### src/rtl/uart_tx_cfg_if.sv
`default_nettype none
// ============================================================================
// Module   : uart_tx_cfg_if
// Purpose  : valid/ready write port feeding the UART transmitter FIFO
// Revision : 1.0
// ============================================================================
interface uart_tx_cfg_if #(
    parameter int DATA_BITS = 8
) ();
    logic [DATA_BITS-1:0] tx_data_i;
    logic                 valid_i;
    logic                 ready_o;

    modport master (
        output tx_data_i,
        output valid_i,
        input  ready_o
    );

    modport slave (
        input  tx_data_i,
        input  valid_i,
        output ready_o
    );
endinterface
`default_nettype wire

### src/rtl/uart_tx_cfg.sv
`default_nettype none
// ============================================================================
// Module   : uart_tx_cfg
// Purpose  : FIFO-buffered UART transmitter with build-time frame format
// Revision : 1.0
// ============================================================================
module uart_tx_cfg #(
    parameter int CLK_DIV    = 868,
    parameter int DATA_BITS  = 8,
    parameter int PARITY     = 0,
    parameter int STOP_BITS  = 1,
    parameter int FIFO_DEPTH = 4
) (
    input  wire                          clk_i,
    input  wire                          reset_i,
    uart_tx_cfg_if.slave                 tx_if,
    output logic                         tx_o,
    output logic                         busy_o,
    output logic [$clog2(FIFO_DEPTH):0]  level_o
);
    localparam int          AW          = $clog2(FIFO_DEPTH);
    localparam logic [AW:0] c_DEPTH     = (AW+1)'(FIFO_DEPTH);
    localparam logic [15:0] c_RELOAD    = 16'(CLK_DIV - 1);
    localparam logic [3:0]  c_LAST_DATA = 4'(DATA_BITS - 1);
    localparam logic [3:0]  c_LAST_STOP = 4'(STOP_BITS - 1);

    localparam logic [2:0] c_ST_IDLE   = 3'd0;
    localparam logic [2:0] c_ST_START  = 3'd1;
    localparam logic [2:0] c_ST_DATA   = 3'd2;
    localparam logic [2:0] c_ST_PARITY = 3'd3;
    localparam logic [2:0] c_ST_STOP   = 3'd4;

    generate
        if (CLK_DIV < 2 || CLK_DIV > 65535) begin : g_bad_clk_div
            $error("uart_tx_cfg: CLK_DIV must be 2..65535");
        end
        if (DATA_BITS < 5 || DATA_BITS > 9) begin : g_bad_data_bits
            $error("uart_tx_cfg: DATA_BITS must be 5..9");
        end
        if (PARITY < 0 || PARITY > 2) begin : g_bad_parity
            $error("uart_tx_cfg: PARITY must be 0, 1 or 2");
        end
        if (STOP_BITS < 1 || STOP_BITS > 2) begin : g_bad_stop_bits
            $error("uart_tx_cfg: STOP_BITS must be 1 or 2");
        end
        if (FIFO_DEPTH < 2 || (FIFO_DEPTH & (FIFO_DEPTH - 1)) != 0) begin : g_bad_fifo_depth
            $error("uart_tx_cfg: FIFO_DEPTH must be a power of 2, at least 2");
        end
    endgenerate

    logic [DATA_BITS-1:0] r_mem [FIFO_DEPTH];
    logic [AW-1:0]        r_wr_ptr;
    logic [AW-1:0]        r_rd_ptr;
    logic [AW:0]          r_level;

    logic [2:0]           r_state;
    logic [15:0]          r_cnt;
    logic [3:0]           r_bit_idx;
    logic [DATA_BITS-1:0] r_shift;
    logic                 r_par;
    logic                 r_tx;

    logic                 w_ready;
    logic                 w_push;
    logic                 w_pop;
    logic                 w_nonempty;
    logic                 w_bit_end;
    logic [DATA_BITS-1:0] w_head;
    logic                 w_head_par;
    logic [DATA_BITS-1:0] w_shift_next;

    // Ready looks only at registered occupancy, so a full FIFO refuses a word
    // even on the edge where the transmitter pops.
    assign w_nonempty   = (r_level != '0);
    assign w_ready      = (r_level < c_DEPTH) && !reset_i;
    assign w_push       = tx_if.valid_i && w_ready;
    assign w_bit_end    = (r_cnt == 16'd0);
    assign w_pop        = w_nonempty &&
                          ((r_state == c_ST_IDLE) ||
                           ((r_state == c_ST_STOP) && w_bit_end && (r_bit_idx == c_LAST_STOP)));
    assign w_head       = r_mem[r_rd_ptr];
    assign w_head_par   = (PARITY == 2) ? ~(^w_head) : ^w_head;
    assign w_shift_next = {1'b0, r_shift[DATA_BITS-1:1]};

    always_ff @(posedge clk_i) begin
        if (w_push) begin
            r_mem[r_wr_ptr] <= tx_if.tx_data_i;
        end
    end

    always_ff @(posedge clk_i) begin
        if (reset_i) begin
            r_wr_ptr <= '0;
            r_rd_ptr <= '0;
            r_level  <= '0;
        end else begin
            if (w_push) r_wr_ptr <= r_wr_ptr + AW'(1);
            if (w_pop)  r_rd_ptr <= r_rd_ptr + AW'(1);
            if (w_push && !w_pop) begin
                r_level <= r_level + (AW+1)'(1);
            end else if (!w_push && w_pop) begin
                r_level <= r_level - (AW+1)'(1);
            end
        end
    end

    always_ff @(posedge clk_i) begin
        if (reset_i) begin
            r_state   <= c_ST_IDLE;
            r_cnt     <= 16'd0;
            r_bit_idx <= 4'd0;
            r_shift   <= '0;
            r_par     <= 1'b0;
            r_tx      <= 1'b1;
        end else if (w_pop) begin
            // Popping always starts a frame, from IDLE or straight out of STOP.
            r_state   <= c_ST_START;
            r_shift   <= w_head;
            r_par     <= w_head_par;
            r_tx      <= 1'b0;
            r_cnt     <= c_RELOAD;
            r_bit_idx <= 4'd0;
        end else begin
            if (r_state != c_ST_IDLE) begin
                r_cnt <= w_bit_end ? c_RELOAD : (r_cnt - 16'd1);
            end
            case (r_state)
                c_ST_IDLE: begin
                    r_tx <= 1'b1;
                end
                c_ST_START: begin
                    if (w_bit_end) begin
                        r_state   <= c_ST_DATA;
                        r_tx      <= r_shift[0];
                        r_shift   <= w_shift_next;
                        r_bit_idx <= 4'd0;
                    end
                end
                c_ST_DATA: begin
                    if (w_bit_end) begin
                        if (r_bit_idx == c_LAST_DATA) begin
                            r_bit_idx <= 4'd0;
                            if (PARITY != 0) begin
                                r_state <= c_ST_PARITY;
                                r_tx    <= r_par;
                            end else begin
                                r_state <= c_ST_STOP;
                                r_tx    <= 1'b1;
                            end
                        end else begin
                            r_bit_idx <= r_bit_idx + 4'd1;
                            r_tx      <= r_shift[0];
                            r_shift   <= w_shift_next;
                        end
                    end
                end
                c_ST_PARITY: begin
                    if (w_bit_end) begin
                        r_state <= c_ST_STOP;
                        r_tx    <= 1'b1;
                    end
                end
                c_ST_STOP: begin
                    if (w_bit_end) begin
                        if (r_bit_idx == c_LAST_STOP) begin
                            r_state <= c_ST_IDLE;
                        end else begin
                            r_bit_idx <= r_bit_idx + 4'd1;
                        end
                    end
                end
                default: begin
                    r_state <= c_ST_IDLE;
                    r_tx    <= 1'b1;
                end
            endcase
        end
    end

    assign tx_if.ready_o = w_ready;
    assign tx_o          = r_tx;
    assign busy_o        = (r_state != c_ST_IDLE) || w_nonempty;
    assign level_o       = r_level;
endmodule
`default_nettype wire

### src/flat_wrapper.sv
// flat-port wrapper written by rule: the top's interface ports become plain ports
module uart_tx_cfg_flat 
#(
    parameter int CLK_DIV    = 868,
    parameter int DATA_BITS  = 8,
    parameter int PARITY     = 0,
    parameter int STOP_BITS  = 1,
    parameter int FIFO_DEPTH = 4
)
  (clk_i, reset_i, tx_o, busy_o, level_o, tx_if_tx_data_i, tx_if_valid_i, tx_if_ready_o);
  uart_tx_cfg_if #(.DATA_BITS(DATA_BITS)) tx_if_i ();
  input  wire clk_i;
  input  wire reset_i;
  output logic tx_o;
  output logic busy_o;
  output logic [$clog2(FIFO_DEPTH):0] level_o;
  input wire logic [$bits(tx_if_i.tx_data_i)-1:0] tx_if_tx_data_i;
  input wire logic [$bits(tx_if_i.valid_i)-1:0] tx_if_valid_i;
  output wire logic [$bits(tx_if_i.ready_o)-1:0] tx_if_ready_o;
  assign tx_if_i.tx_data_i = tx_if_tx_data_i;
  assign tx_if_i.valid_i = tx_if_valid_i;
  assign tx_if_ready_o = tx_if_i.ready_o;
  uart_tx_cfg #(.CLK_DIV(CLK_DIV), .DATA_BITS(DATA_BITS), .PARITY(PARITY), .STOP_BITS(STOP_BITS), .FIFO_DEPTH(FIFO_DEPTH)) u_core (.clk_i(clk_i), .reset_i(reset_i), .tx_if(tx_if_i), .tx_o(tx_o), .busy_o(busy_o), .level_o(level_o));
endmodule
### config.mk
export PLATFORM = ihp-sg13g2
export DESIGN_NAME = uart_tx_cfg_flat
export DESIGN_NICKNAME = d
export VERILOG_FILES = /design/src/rtl/uart_tx_cfg_if.sv /design/src/rtl/uart_tx_cfg.sv /design/src/flat_wrapper.sv
export SDC_FILE = /design/constraint.sdc
export NUM_CORES = 1
export LEC_CHECK = 0
export ABC_CLOCK_PERIOD_IN_PS = 2300
export BUFFER_PORTS_ARGS = -buffer_cell sg13g2_buf_2
export CORE_UTILIZATION = 47
export DETAILED_ROUTE_END_ITERATION = 8
export PLACE_DENSITY = 0.73
export SLEW_MARGIN = 20
export SYNTH_ARGS = -nofsm -noshare
export SYNTH_HDL_FRONTEND = slang
export SYNTH_SLANG_ARGS = --single-unit
### constraint.sdc
create_clock -name clk_i -period 2.3 [get_ports clk_i]
set_input_delay 0.23 -clock clk_i [delete_from_list [all_inputs] [get_ports clk_i]]
set_output_delay 0.23 -clock clk_i [all_outputs]
set_load 0.02 [all_outputs]
==> run_results.csv, run 1 <==
group,metric,value,unit
layout,nNetsFinal,463,
floorplan,die_w,153.7,um
run_status,outcome,"finished with violations",
clocking,holdBufCountCts,0,
floorplan,io_pins,17,
layout,multi_input_area,2841,um^2
place,portBuffers,16,
layout,final_core_util,55.69,%
detailed_routing,via_per_inst,5.904,
floorplan,core,13840,um^2
synth,yosys_warnings,1,
synth,syn_area,6626,um^2
sta,rsz0062_at_grt,"no",
clocking,postCtsSetupBuffers,0,
sta,finalHoldViolations,0,
clocking,clk_pin_slew,30,ps
critical_path,path_class,"flip-flop to flip-flop",
grt,grt_pass1_vias,2767,
detailed_routing,wl,9922,um
grt,grt_overflow,0,
layout,stdcell_count,457,
sta,finalCritPeriodShare,73.24,%
floorplan,std_cell_rows,31,
power_and_ir_drop,p_per_area,555.9,nW/um^2
layout,drive_gt1_share,8.315,%
synth,post_synth_num_cell_types,30,
detailed_routing,drtPass1Iterations,5,
critical_path,cp-end-kind,"flip-flop",
layout,layout_common_cells,"dfrbpq_1 (73), tiehi (73), a21oi_1 (48)",
critical_path,reg2reg_slack,620,ps
sta,slew_viol_final,0,
synth,yosysSeqAreaShare,53.97,%
min_path,hp-class,"input port to flip-flop",
grt,antenna_found_initial,0,
clocking,cts_tree,"built",
sta,worstMarginPinSlew,472.4,ps
floorplan,n_tap_cell,0,
place,place.gp.congestion,0.4567,
detailed_routing,ant_nets,0,
grt,grt_start_max_net_pins,17,
critical_path,path_max_fanout,8,
clocking,clockBufferDepth,2,
run_status,violations,"max-fanout violations",
layout,fillers,717,
synth,ys_ff_latch,73,
critical_path,critPathArrivalTime,1880,ps
detailed_routing,wl_per_cell,21.71,um
grt,grt_pass1_wl,16480,um
sta,fin_tns_setup,0,ps
sta,drv_fanout,1,
floorplan,fp.dieArea,23630,um^2
clocking,cts_resized,0,
critical_path,crit_path_end,"u_core.r_shift[1]",
clocking,clock_sinks,73,
detailed_routing,via_count,2698,
power_and_ir_drop,power,4.284,mW
floorplan,start_util,47.89,%
power_and_ir_drop,ir_worst_vdd,7313,uV
critical_path,cpMostUsedCell,"o21ai_1",
critical_path,reg2regPathDepth,7,
job,max_cap_viol_count,0,
floorplan,die_h,153.7,um
sta,fmax,0.5937,GHz
synth,syn-mean-instance-area,19.26,um^2
min_path,min-delay-start,"tx_if_tx_data_i[1]",
grt,track_usage,6.067,%
critical_path,path_cells,"nor4_2 -> and4_1 -> nand3_1 -> o21ai_1 -> buf_1 -> o21ai_1 -> a21oi_1",
clocking,cts-root-buf,"buf_4",
layout,n_antenna_cell,0,
clocking,cts.htree.levels,4,
place,dp_hpwl,7262,um
critical_path,start_kind,"flip-flop",
detailed_routing,drtIter0Drc,92,
power_and_ir_drop,leakage,426.7,nW
layout,seqCellArea,3576,um^2
synth,netlist_instances,344,
critical_path,cp_slowest_cell,"o21ai_1",
sta,finalSetupViolCount,0,
sta,finalCriticalPeriod,1684,ps
clocking,cts_made_buffers,17,
critical_path,crit_required,2500,ps
critical_path,reg2reg_to,"u_core.r_shift[1]",
critical_path,crit_path_max_incr_delay,330,ps
layout,area_growth,16.29,%
critical_path,critPathLaunch,"u_core.r_cnt[0]",
clocking,clk_latency,330,ps
detailed_routing,drc,0,
critical_path,worstReg2RegStart,"u_core.r_cnt[0]",
sta,fin_worst_skew,5.053,ps
sta,max_slew_margin,81.16,%
place,dp.cells,433,
## worst min path at each step
stage / endpoint / slack (ps) / cells after the start
after CTS: u_core.r_mem[2][7] / 100 / 2
final: u_core.r_mem[1][1] / 120 / 2
after detailed placement: u_core.r_cnt[15] / 280 / 2
after global routing: u_core.r_mem[3][7] / 90 / 2
after global placement: u_core.r_cnt[15] / 280 / 2
after floorplan: u_core.r_cnt[15] / 270 / 2
## metal layers
metal | vias to the layer above | GRT usage (%) | routed length, um
Metal3 | 49 | 8.930 | 4110
Metal2 | 1230 | 16.08 | 5563
Metal4 | 0 | 0.1356 | 248
Metal1 | 1419 | - | -
Metal5 | - | 0 | 0
## synthesized netlist by cell type
cell type,number,area share (%)
xor2_1,5,1.1
o21ai_1,24,3.3
inv_1,15,1.2
tiehi,1,0.11
a22oi_1,1,0.16
nor2_1,33,3.6
mux4_1,8,4.6
a21oi_1,48,6.6
a221oi_1,1,0.22
nor4_1,1,0.16
nor3_2,2,0.49
a21o_1,1,0.19
xnor2_1,11,2.4
nand4_1,2,0.33
nand2_1,19,2.1
dfrbpq_1,73,54
buf_2,5,0.68
or2_1,5,0.68
and4_1,3,0.66
nand2b_1,7,0.96
nor4_2,3,0.99
nor2b_1,9,1.2
buf_8,1,0.36
and2_1,5,0.68
nor3_1,7,0.96
nand3_1,8,1.1
buf_1,7,0.77
nand3b_1,2,0.38
or4_1,2,0.44
mux2_1,35,9.6
## stage by stage
stage | setup slack (ps) | cell area [um^2] | hold slack [ps]
after floorplan | 947.0 | 7149 | 265.4
after global placement | 729.6 | 7276 | 282.5
after detailed placement | 665.6 | 7276 | 283.2
after CTS | 631.8 | 7706 | 101.4
after global routing | 447.6 | 7706 | 88.50
final | 615.6 | 7706 | 118.9
## area by class of cell
| type | count | share of cell area (%) |
|---|---|---|
| clock buffer | 17 | 5.086 |
| clock inverter | 7 | 0.4945 |
| inverter | 15 | 1.060 |
| multi-input combinational | 242 | 36.87 |
| sequential | 73 | 46.41 |
| tie | 73 | 6.875 |
| timing repair buffer | 30 | 3.202 |
## power breakdown
part / internal (mW) / switching, mW / total (mW)
clock network: 0.532 / 0.345 / 0.877
logic: 0.507 / 0.530 / 1.04
registers: 2.20 / 0.173 / 2.37
## cells by family after synthesis
group	share of synthesized area (%)
AOI/OAI and AO/OA	10.43
xor gates and xnor gates	3.505
buffers and inverters	3.039
DFF	53.97
muxes	14.18
other	0.1095
and+or+nand+nor	14.76
## registers in the layout, summed over array words and instances (netlist names), named ones only
register / flops
u_core.r_rd_ptr: 2
u_core.r_mem: 32
u_core.tx_o: 1
u_core.r_bit_idx: 4
u_core.r_wr_ptr: 2
u_core.r_shift: 8
u_core.r_state: 3
u_core.r_cnt: 16
u_core.level_o: 3
## critical path: cells and delay by family, from the launching register on
kind / cells / cell delay [ps]
AO/OA/AOI/OAI: 3 / 500
AND/OR/NAND/NOR: 3 / 590
buffers and inverters: 1 / 240
flip-flops: 1 / 220
(Power assumes the default switching activity.)
==> inputs of run 2 (changes only) <==
--- a/config.mk
+++ b/config.mk
@@ -5,7 +5,8 @@
 export SDC_FILE = /design/constraint.sdc
 export NUM_CORES = 1
 export LEC_CHECK = 0
-export ABC_CLOCK_PERIOD_IN_PS = 2300
+export ABC_AREA = 1
+export ABC_CLOCK_PERIOD_IN_PS = 1600
 export BUFFER_PORTS_ARGS = -buffer_cell sg13g2_buf_2
 export CORE_UTILIZATION = 47
 export DETAILED_ROUTE_END_ITERATION = 8
==> constraint.sdc (replaced) <==
create_clock -name clk_i -period 1.6 [get_ports clk_i]
set_input_delay 0.16 -clock clk_i [delete_from_list [all_inputs] [get_ports clk_i]]
set_output_delay 0.16 -clock clk_i [all_outputs]
set_load 0.02 [all_outputs]
==> run 2 against run 1 <==
Net effect:
- cell count rose by 21%
- the run still ends with max-fanout violations unresolved
- first-iteration DRC count rose by 73%
- setup slack got worse by 490 ps
- global-route usage rose by 0.23 points
- highest routed layer unchanged
- clock skew fell by 1.7 ps
- wire length rose by 1.9%
- critical path type unchanged
- combinational power rose by 70%
==> run_results.csv, run 2 <==
group,metric,value,unit
clocking,cts_made_buffers,17,
detailed_routing,via_per_inst,5.458,
synth,synth_top_area_share,54.74,%
clocking,clock_sinks,73,
sta,finalCritPeriodShare,91.95,%
synth,netlist_instances,426,
sta,fin_worst_skew,3.355,ps
floorplan,io_pins,17,
run_status,outcome,"finished with violations",
sta,slew_viol_final,0,
synth,synth.largest_area_cell,"dfrbpq_1",
layout,stdcell_count,553,
synth,ys_ff_latch,73,
critical_path,start_kind,"flip-flop",
floorplan,fp.dieArea,23380,um^2
place,place.gp.congestion,0.4628,
critical_path,reg2regPathDepth,9,
place,portBuffers,16,
power_and_ir_drop,p_per_area,832.3,nW/um^2
power_and_ir_drop,ir_worst_vdd,5914,uV
clocking,clockBufferDepth,2,
clocking,clk_latency,330,ps
layout,n_antenna_cell,0,
floorplan,die_h,152.9,um
synth,synthFlopType,"dfrbpq_1",
floorplan,core,13340,um^2
floorplan,start_util,48.99,%
job,max_cap_viol_count,0,
layout,area_growth,18.52,%
place,dp.cells,523,
clocking,clk_pin_slew,30,ps
critical_path,path_max_fanout,5,
layout,layout_common_cells,"nand2_1 (74), dfrbpq_1 (73), tiehi (73)",
synth,syn-mean-instance-area,15.34,um^2
min_path,min-delay-start,"reset_i",
layout,nNetsFinal,559,
clocking,cts-root-buf,"buf_4",
critical_path,path_class,"flip-flop to flip-flop",
synth,synth_common_cells,"nand2_1 (75), dfrbpq_1 (73), a21oi_1 (58)",
place,dp_hpwl,7817,um
sta,worstMarginPinSlew,337.0,ps
clocking,holdBufCountCts,0,
detailed_routing,drc,0,
detailed_routing,drtPass1Iterations,4,
synth,post_synth_num_cell_types,27,
detailed_routing,drtIter0Drc,159,
floorplan,n_tap_cell,0,
synth,synth_most_common_cell,"nand2_1",
sta,finalSetupViolCount,0,
grt,track_usage,6.301,%
clocking,cts_tree,"built",
sta,drv_fanout,1,
layout,largest_register_ffs,32,
run_status,violations,"max-fanout violations",
grt,grt_overflow,0,
min_path,hp-class,"input port to flip-flop",
critical_path,worstReg2RegStart,"u_core.r_cnt[0]",
critical_path,reg2reg_to,"u_core.r_state[0]",
layout,top_register,"u_core.r_mem",
synth,yosys_warnings,1,
floorplan,die_w,152.9,um
sta,max_slew_margin,86.56,%
sta,finalCriticalPeriod,1471,ps
floorplan,std_cell_rows,30,
sta,fmax,0.6797,GHz
critical_path,cp-end-kind,"flip-flop",
min_path,min_to,"u_core.tx_o",
detailed_routing,route.metal4.wl,237,um
synth,syn_area,6534,um^2
grt,grt_pass1_wl,17090,um
detailed_routing,wl_per_cell,18.29,um
grt,antenna_found_initial,0,
detailed_routing,metal2Wirelength,5781,um
detailed_routing,wl,10110,um
layout,final_common_cell,"nand2_1",
place,dpl_cell_area,7245,um^2
layout,drive_gt1_share,9.222,%
synth,synthTopCellsByArea,"dfrbpq_1 (55%), nand2_1 (8.3%), a21oi_1 (8.1%), o21ai_1 (7.5%), inv_1 (4.3%)",
min_path,min_path_cells,3,
grt,grt_start_max_net_pins,17,
critical_path,reg2reg_slack,130,ps
detailed_routing,dr_wl_metal3,4095,um
synth,yosysSeqAreaShare,54.74,%
grt,grt_pass1_vias,3033,
sta,finalHoldViolations,0,
clocking,cts.htree.levels,4,
layout,fillers,733,
detailed_routing,ant_nets,0,
detailed_routing,via_count,3018,
critical_path,critPathArrivalTime,1680,ps
power_and_ir_drop,leakage,381.6,nW
critical_path,crit_required,1810,ps
layout,largestRegisters,"u_core.r_mem: 32 flops, u_core.r_cnt: 16 flops, u_core.r_shift: 8 flops",
layout,design_area,7744,um^2
[run 2: cell count changes in the layout (fill, tap and decap cells not counted), moves of 6 or more]
| cell | delta |
|---|---|
| xnor2_1 | -6 |
| o21ai_1 | +30 |
| a22oi_1 | +6 |
| a21oi_1 | +10 |
| buf_1 | +10 |
| mux4_1 | -8 |
| inv_1 | +37 |
| mux2_1 | -35 |
| a221oi_1 | +7 |
| nand2_1 | +55 |
| nor2b_1 | -8 |
[run 2: per-stage QoR]
stage	setup WS [ps]	hold WS [ps]	setup TNS, ps	utilization, %	power (mW)
after floorplan	172.2	264.9	0	-	4.726
final	128.8	35.15	0	58.07	6.445
after CTS	56.79	23.80	0	57.55	6.398
after detailed placement	88.94	280.3	0	54.33	5.135
after global placement	122.3	278.8	0	54.33	5.054
after global routing	-9.186	26.17	-9.186	58.07	6.861
[run 2: timing repair]
| item | 4_1_cts | 5_1_grt |
|---|---|---|
| hold endpoints to repair | 0 | 0 |
| setup buffers | 0 | 6 |
| gates resized for setup | 0 | 7 |
| setup endpoints to repair | 0 | 21 |
[run 2: how the worst max path moves through the flow]
stage | to | cells after the start | start
floorplan | u_core.level_o[1] | 10 | u_core.r_cnt[0]
global placement | u_core.r_shift[5] | 11 | u_core.r_cnt[0]
detailed placement | u_core.r_shift[3] | 11 | u_core.r_cnt[0]
CTS | u_core.r_shift[3] | 11 | u_core.r_cnt[0]
global route | u_core.r_state[1] | 9 | u_core.r_cnt[0]
finish | u_core.r_state[0] | 9 | u_core.r_cnt[0]
[run 2: metal layers]
metal / vias to the layer above / share of wire [%] / GRT usage (%)
Metal2: 1309 / 57 / 16.68
Metal4: 0 / 2.3 / 0
Metal3: 57 / 40 / 9.396
Metal5: - / 0 / 0
Metal1: 1652 / - / -
[run 2: cells by family after synthesis]
kind of cell,count (synthesis),synth area share [%]
other,1,0.1111
AO/OA/AOI/OAI,128,18.69
XOR/XNOR,5,1.111
AND/OR/NAND/NOR,149,18.50
buffers and inverters,70,6.859
flip-flops,73,54.74
[run 2: worst max-delay path, stage by stage (launching register included)]
cell and delay [ps]:
dfrbpq_1 200, nor2_2 80, nand3_1 130, nor3_2 130, nand4_1 170, buf_2 140
a221oi_1 220, nand2_2 140, o21ai_1 110, a21oi_1 50
[run 2: final cells by class]
type	count	area, um^2	share of cell area, %
clock buffers	17	391.9	5.061
clock inverters	7	38.10	0.4920
inverters	53	290.3	3.749
multi-input cells	282	2509	32.40
flip-flops and latches	73	3576	46.18
tie cells	73	529.8	6.842
repair buffers	48	408.2	5.272
[run 2: power breakdown]
part / switching, mW / internal [mW] / total (mW)
Clock: 0.477 / 0.766 / 1.24
Sequential: 0.211 / 3.22 / 3.43
Combinational: 1.11 / 0.666 / 1.77
==> inputs of run 3 (changes only) <==
--- a/config.mk
+++ b/config.mk
@@ -6,7 +6,7 @@
 export NUM_CORES = 1
 export LEC_CHECK = 0
 export ABC_AREA = 1
-export ABC_CLOCK_PERIOD_IN_PS = 1600
+export ABC_CLOCK_PERIOD_IN_PS = 1550
 export BUFFER_PORTS_ARGS = -buffer_cell sg13g2_buf_2
 export CORE_UTILIZATION = 47
 export DETAILED_ROUTE_END_ITERATION = 8
==> constraint.sdc (replaced) <==
create_clock -name clk_i -period 1.55 [get_ports clk_i]
set_input_delay 0.155 -clock clk_i [delete_from_list [all_inputs] [get_ports clk_i]]
set_output_delay 0.155 -clock clk_i [all_outputs]
set_load 0.02 [all_outputs]
==> run 3 against run 2 <==
Net effect:
- critical path depth increased by 2
- global-route usage decreased by 0.076 points
- the run still ends with max-fanout violations unresolved
- worst hold slack improved by 27 ps
- flip-flop and latch count unchanged
==> run_results.csv, run 3 (synthesis results as in run 2) <==
group,metric,value,unit
grt,grt_pass1_vias,3069,
floorplan,start_util,48.99,%
power_and_ir_drop,leakage,374.1,nW
critical_path,crit_required,1750,ps
layout,stdcell_count,571,
clocking,cts_tree,"built",
floorplan,n_tap_cell,0,
sta,timing.hold.ws,62.58,ps
grt,grt_start_max_net_pins,17,
detailed_routing,via_count,3136,
detailed_routing,drc,0,
layout,design_area,7933,um^2
layout,largest_register_ffs,32,
min_path,hp-class,"input port to flip-flop",
job,max_cap_viol_count,0,
power_and_ir_drop,p_int,4.963,mW
clocking,clk_pin_slew,30,ps
clocking,holdBufCountCts,0,
power_and_ir_drop,ir_worst_vdd,12840,uV
detailed_routing,wl_per_cell,18.04,um
detailed_routing,drtIter0Drc,215,
sta,finalHoldViolations,0,
floorplan,die_w,152.9,um
sta,fin_tns_setup,0,ps
place,dp.cells,530,
place,place.gp.congestion,0.4538,
clocking,clk_latency,330,ps
power_and_ir_drop,clkPwrFrac,18.6,%
sta,drv_fanout,1,
sta,fin_worst_skew,2.038,ps
floorplan,core,13340,um^2
power_and_ir_drop,seqPwrFrac,51.6,%
layout,top_register,"u_core.r_mem",
power_and_ir_drop,p_per_area,867.6,nW/um^2
critical_path,path_max_fanout,5,
run_status,outcome,"finished with violations",
power_and_ir_drop,p_switching,1.919,mW
clocking,cts.htree.levels,4,
sta,slew_viol_final,0,
power_and_ir_drop,pwr-share-comb,29.9,%
detailed_routing,via_per_inst,5.492,
detailed_routing,drtPass1Iterations,4,
layout,multi_input_area,2522,um^2
floorplan,die_h,152.9,um
grt,antenna_found_initial,0,
sta,worstMarginPinSlew,295.5,ps
clocking,cts-root-buf,"buf_4",
sta,finalCritPeriodShare,94.27,%
layout,largestRegisters,"u_core.r_mem: 32 flops, u_core.r_cnt: 16 flops, u_core.r_shift: 8 flops",
floorplan,fp.dieArea,23380,um^2
place,dp_hpwl,7705,um
sta,finalCriticalPeriod,1461,ps
layout,area_growth,21.41,%
run_status,violations,"max-fanout violations",
power_and_ir_drop,sw_frac_of_total,27.89,%
clocking,cts_made_buffers,17,
layout,n_antenna_cell,0,
layout,seqCellArea,3582,um^2
clocking,clock_sinks,73,
power_and_ir_drop,power,6.882,mW
detailed_routing,wl,10300,um
critical_path,critPathArrivalTime,1660,ps
layout,layout_common_cells,"nand2_1 (73), tiehi (73), dfrbpq_1 (70)",
layout,drive_gt1_share,11.03,%
sta,fmax,0.6844,GHz
critical_path,path_class,"flip-flop to flip-flop",
place,dpl_cell_area,7307,um^2
floorplan,io_pins,17,
critical_path,start_kind,"flip-flop",
layout,nNetsFinal,577,
layout,final_core_util,59.48,%
detailed_routing,ant_nets,0,
sta,finalSetupViolCount,0,
clocking,clockBufferDepth,2,
floorplan,std_cell_rows,30,
grt,grt_pass1_wl,16890,um
critical_path,cp-end-kind,"flip-flop",
sta,max_slew_margin,88.21,%
layout,fillers,719,
place,portBuffers,16,
sta,rsz0062_at_grt,"yes",
grt,track_usage,6.225,%
place,detailedPlace.worstSlack,21.01,ps
grt,grt_overflow,0,
sta,setup_ws,88.84,ps
==> run 3: what timing repair did <==
item	CTS	global route
setup buffers	0	17
pin swaps	0	9
gates resized for setup	1	19
hold endpoints to repair	0	0
endpoints found under the setup margin	1	27
==> run 3: cell type report <==
| cell class | instances | share of cell area (%) |
|---|---|---|
| sequential | 73 | 45.15 |
| multi-input combinational | 282 | 31.79 |
| timing repair buffer | 66 | 7.251 |
| tie | 73 | 6.679 |
| clock buffer | 17 | 4.941 |
| inverter | 53 | 3.705 |
| clock inverter | 7 | 0.4803 |
==> run 3: worst paths after layout <==
kind / end / depth (start not counted) / slack (ps) / from
worst max-delay path: u_core.r_shift[1] / 11 / 90 / u_core.r_cnt[2]
worst min-delay path: u_core.r_mem[2][5] / 3 / 60 / tx_if_tx_data_i[5]
worst max register to register: u_core.r_shift[1] / 11 / 90 / u_core.r_cnt[2]
worst min register to register: u_core.r_cnt[15] / 2 / 290 / u_core.r_cnt[15]
==> run 3: metal layers <==
metal   routed length (um)  global-route usage [%]  vias up  part of all wire, %
Metal1                   -                       -     1696                    -
Metal4                 256                  0.1364        0                  2.5
Metal2                5760                   15.73     1368                   56
Metal3                4281                   9.753       72                   42
Metal5                   0                       0        -                    0
==> run 3: worst max-delay path, stage by stage (launching register included) <==
cell	delay, ps
dfrbpq_2	190
nor2_1	60
nand3_1	120
nor3_2	130
nand4_1	180
buf_2	150
nand2_1	50
nand3_1	130
inv_2	90
buf_8	90
o21ai_1	60
a21oi_1	80
==> run 3: power by group through the flow <==
stage / Clock, mW / Sequential (mW) / Combinational [mW]
2_1_floorplan: 0 / 3.52 / 1.36
3_3_place_gp: 0 / 3.55 / 1.75
3_5_place_dp: 0 / 3.57 / 1.80
4_1_cts: 1.32 / 3.54 / 1.82
5_1_grt: 1.40 / 3.59 / 2.31
6_report: 1.28 / 3.55 / 2.05
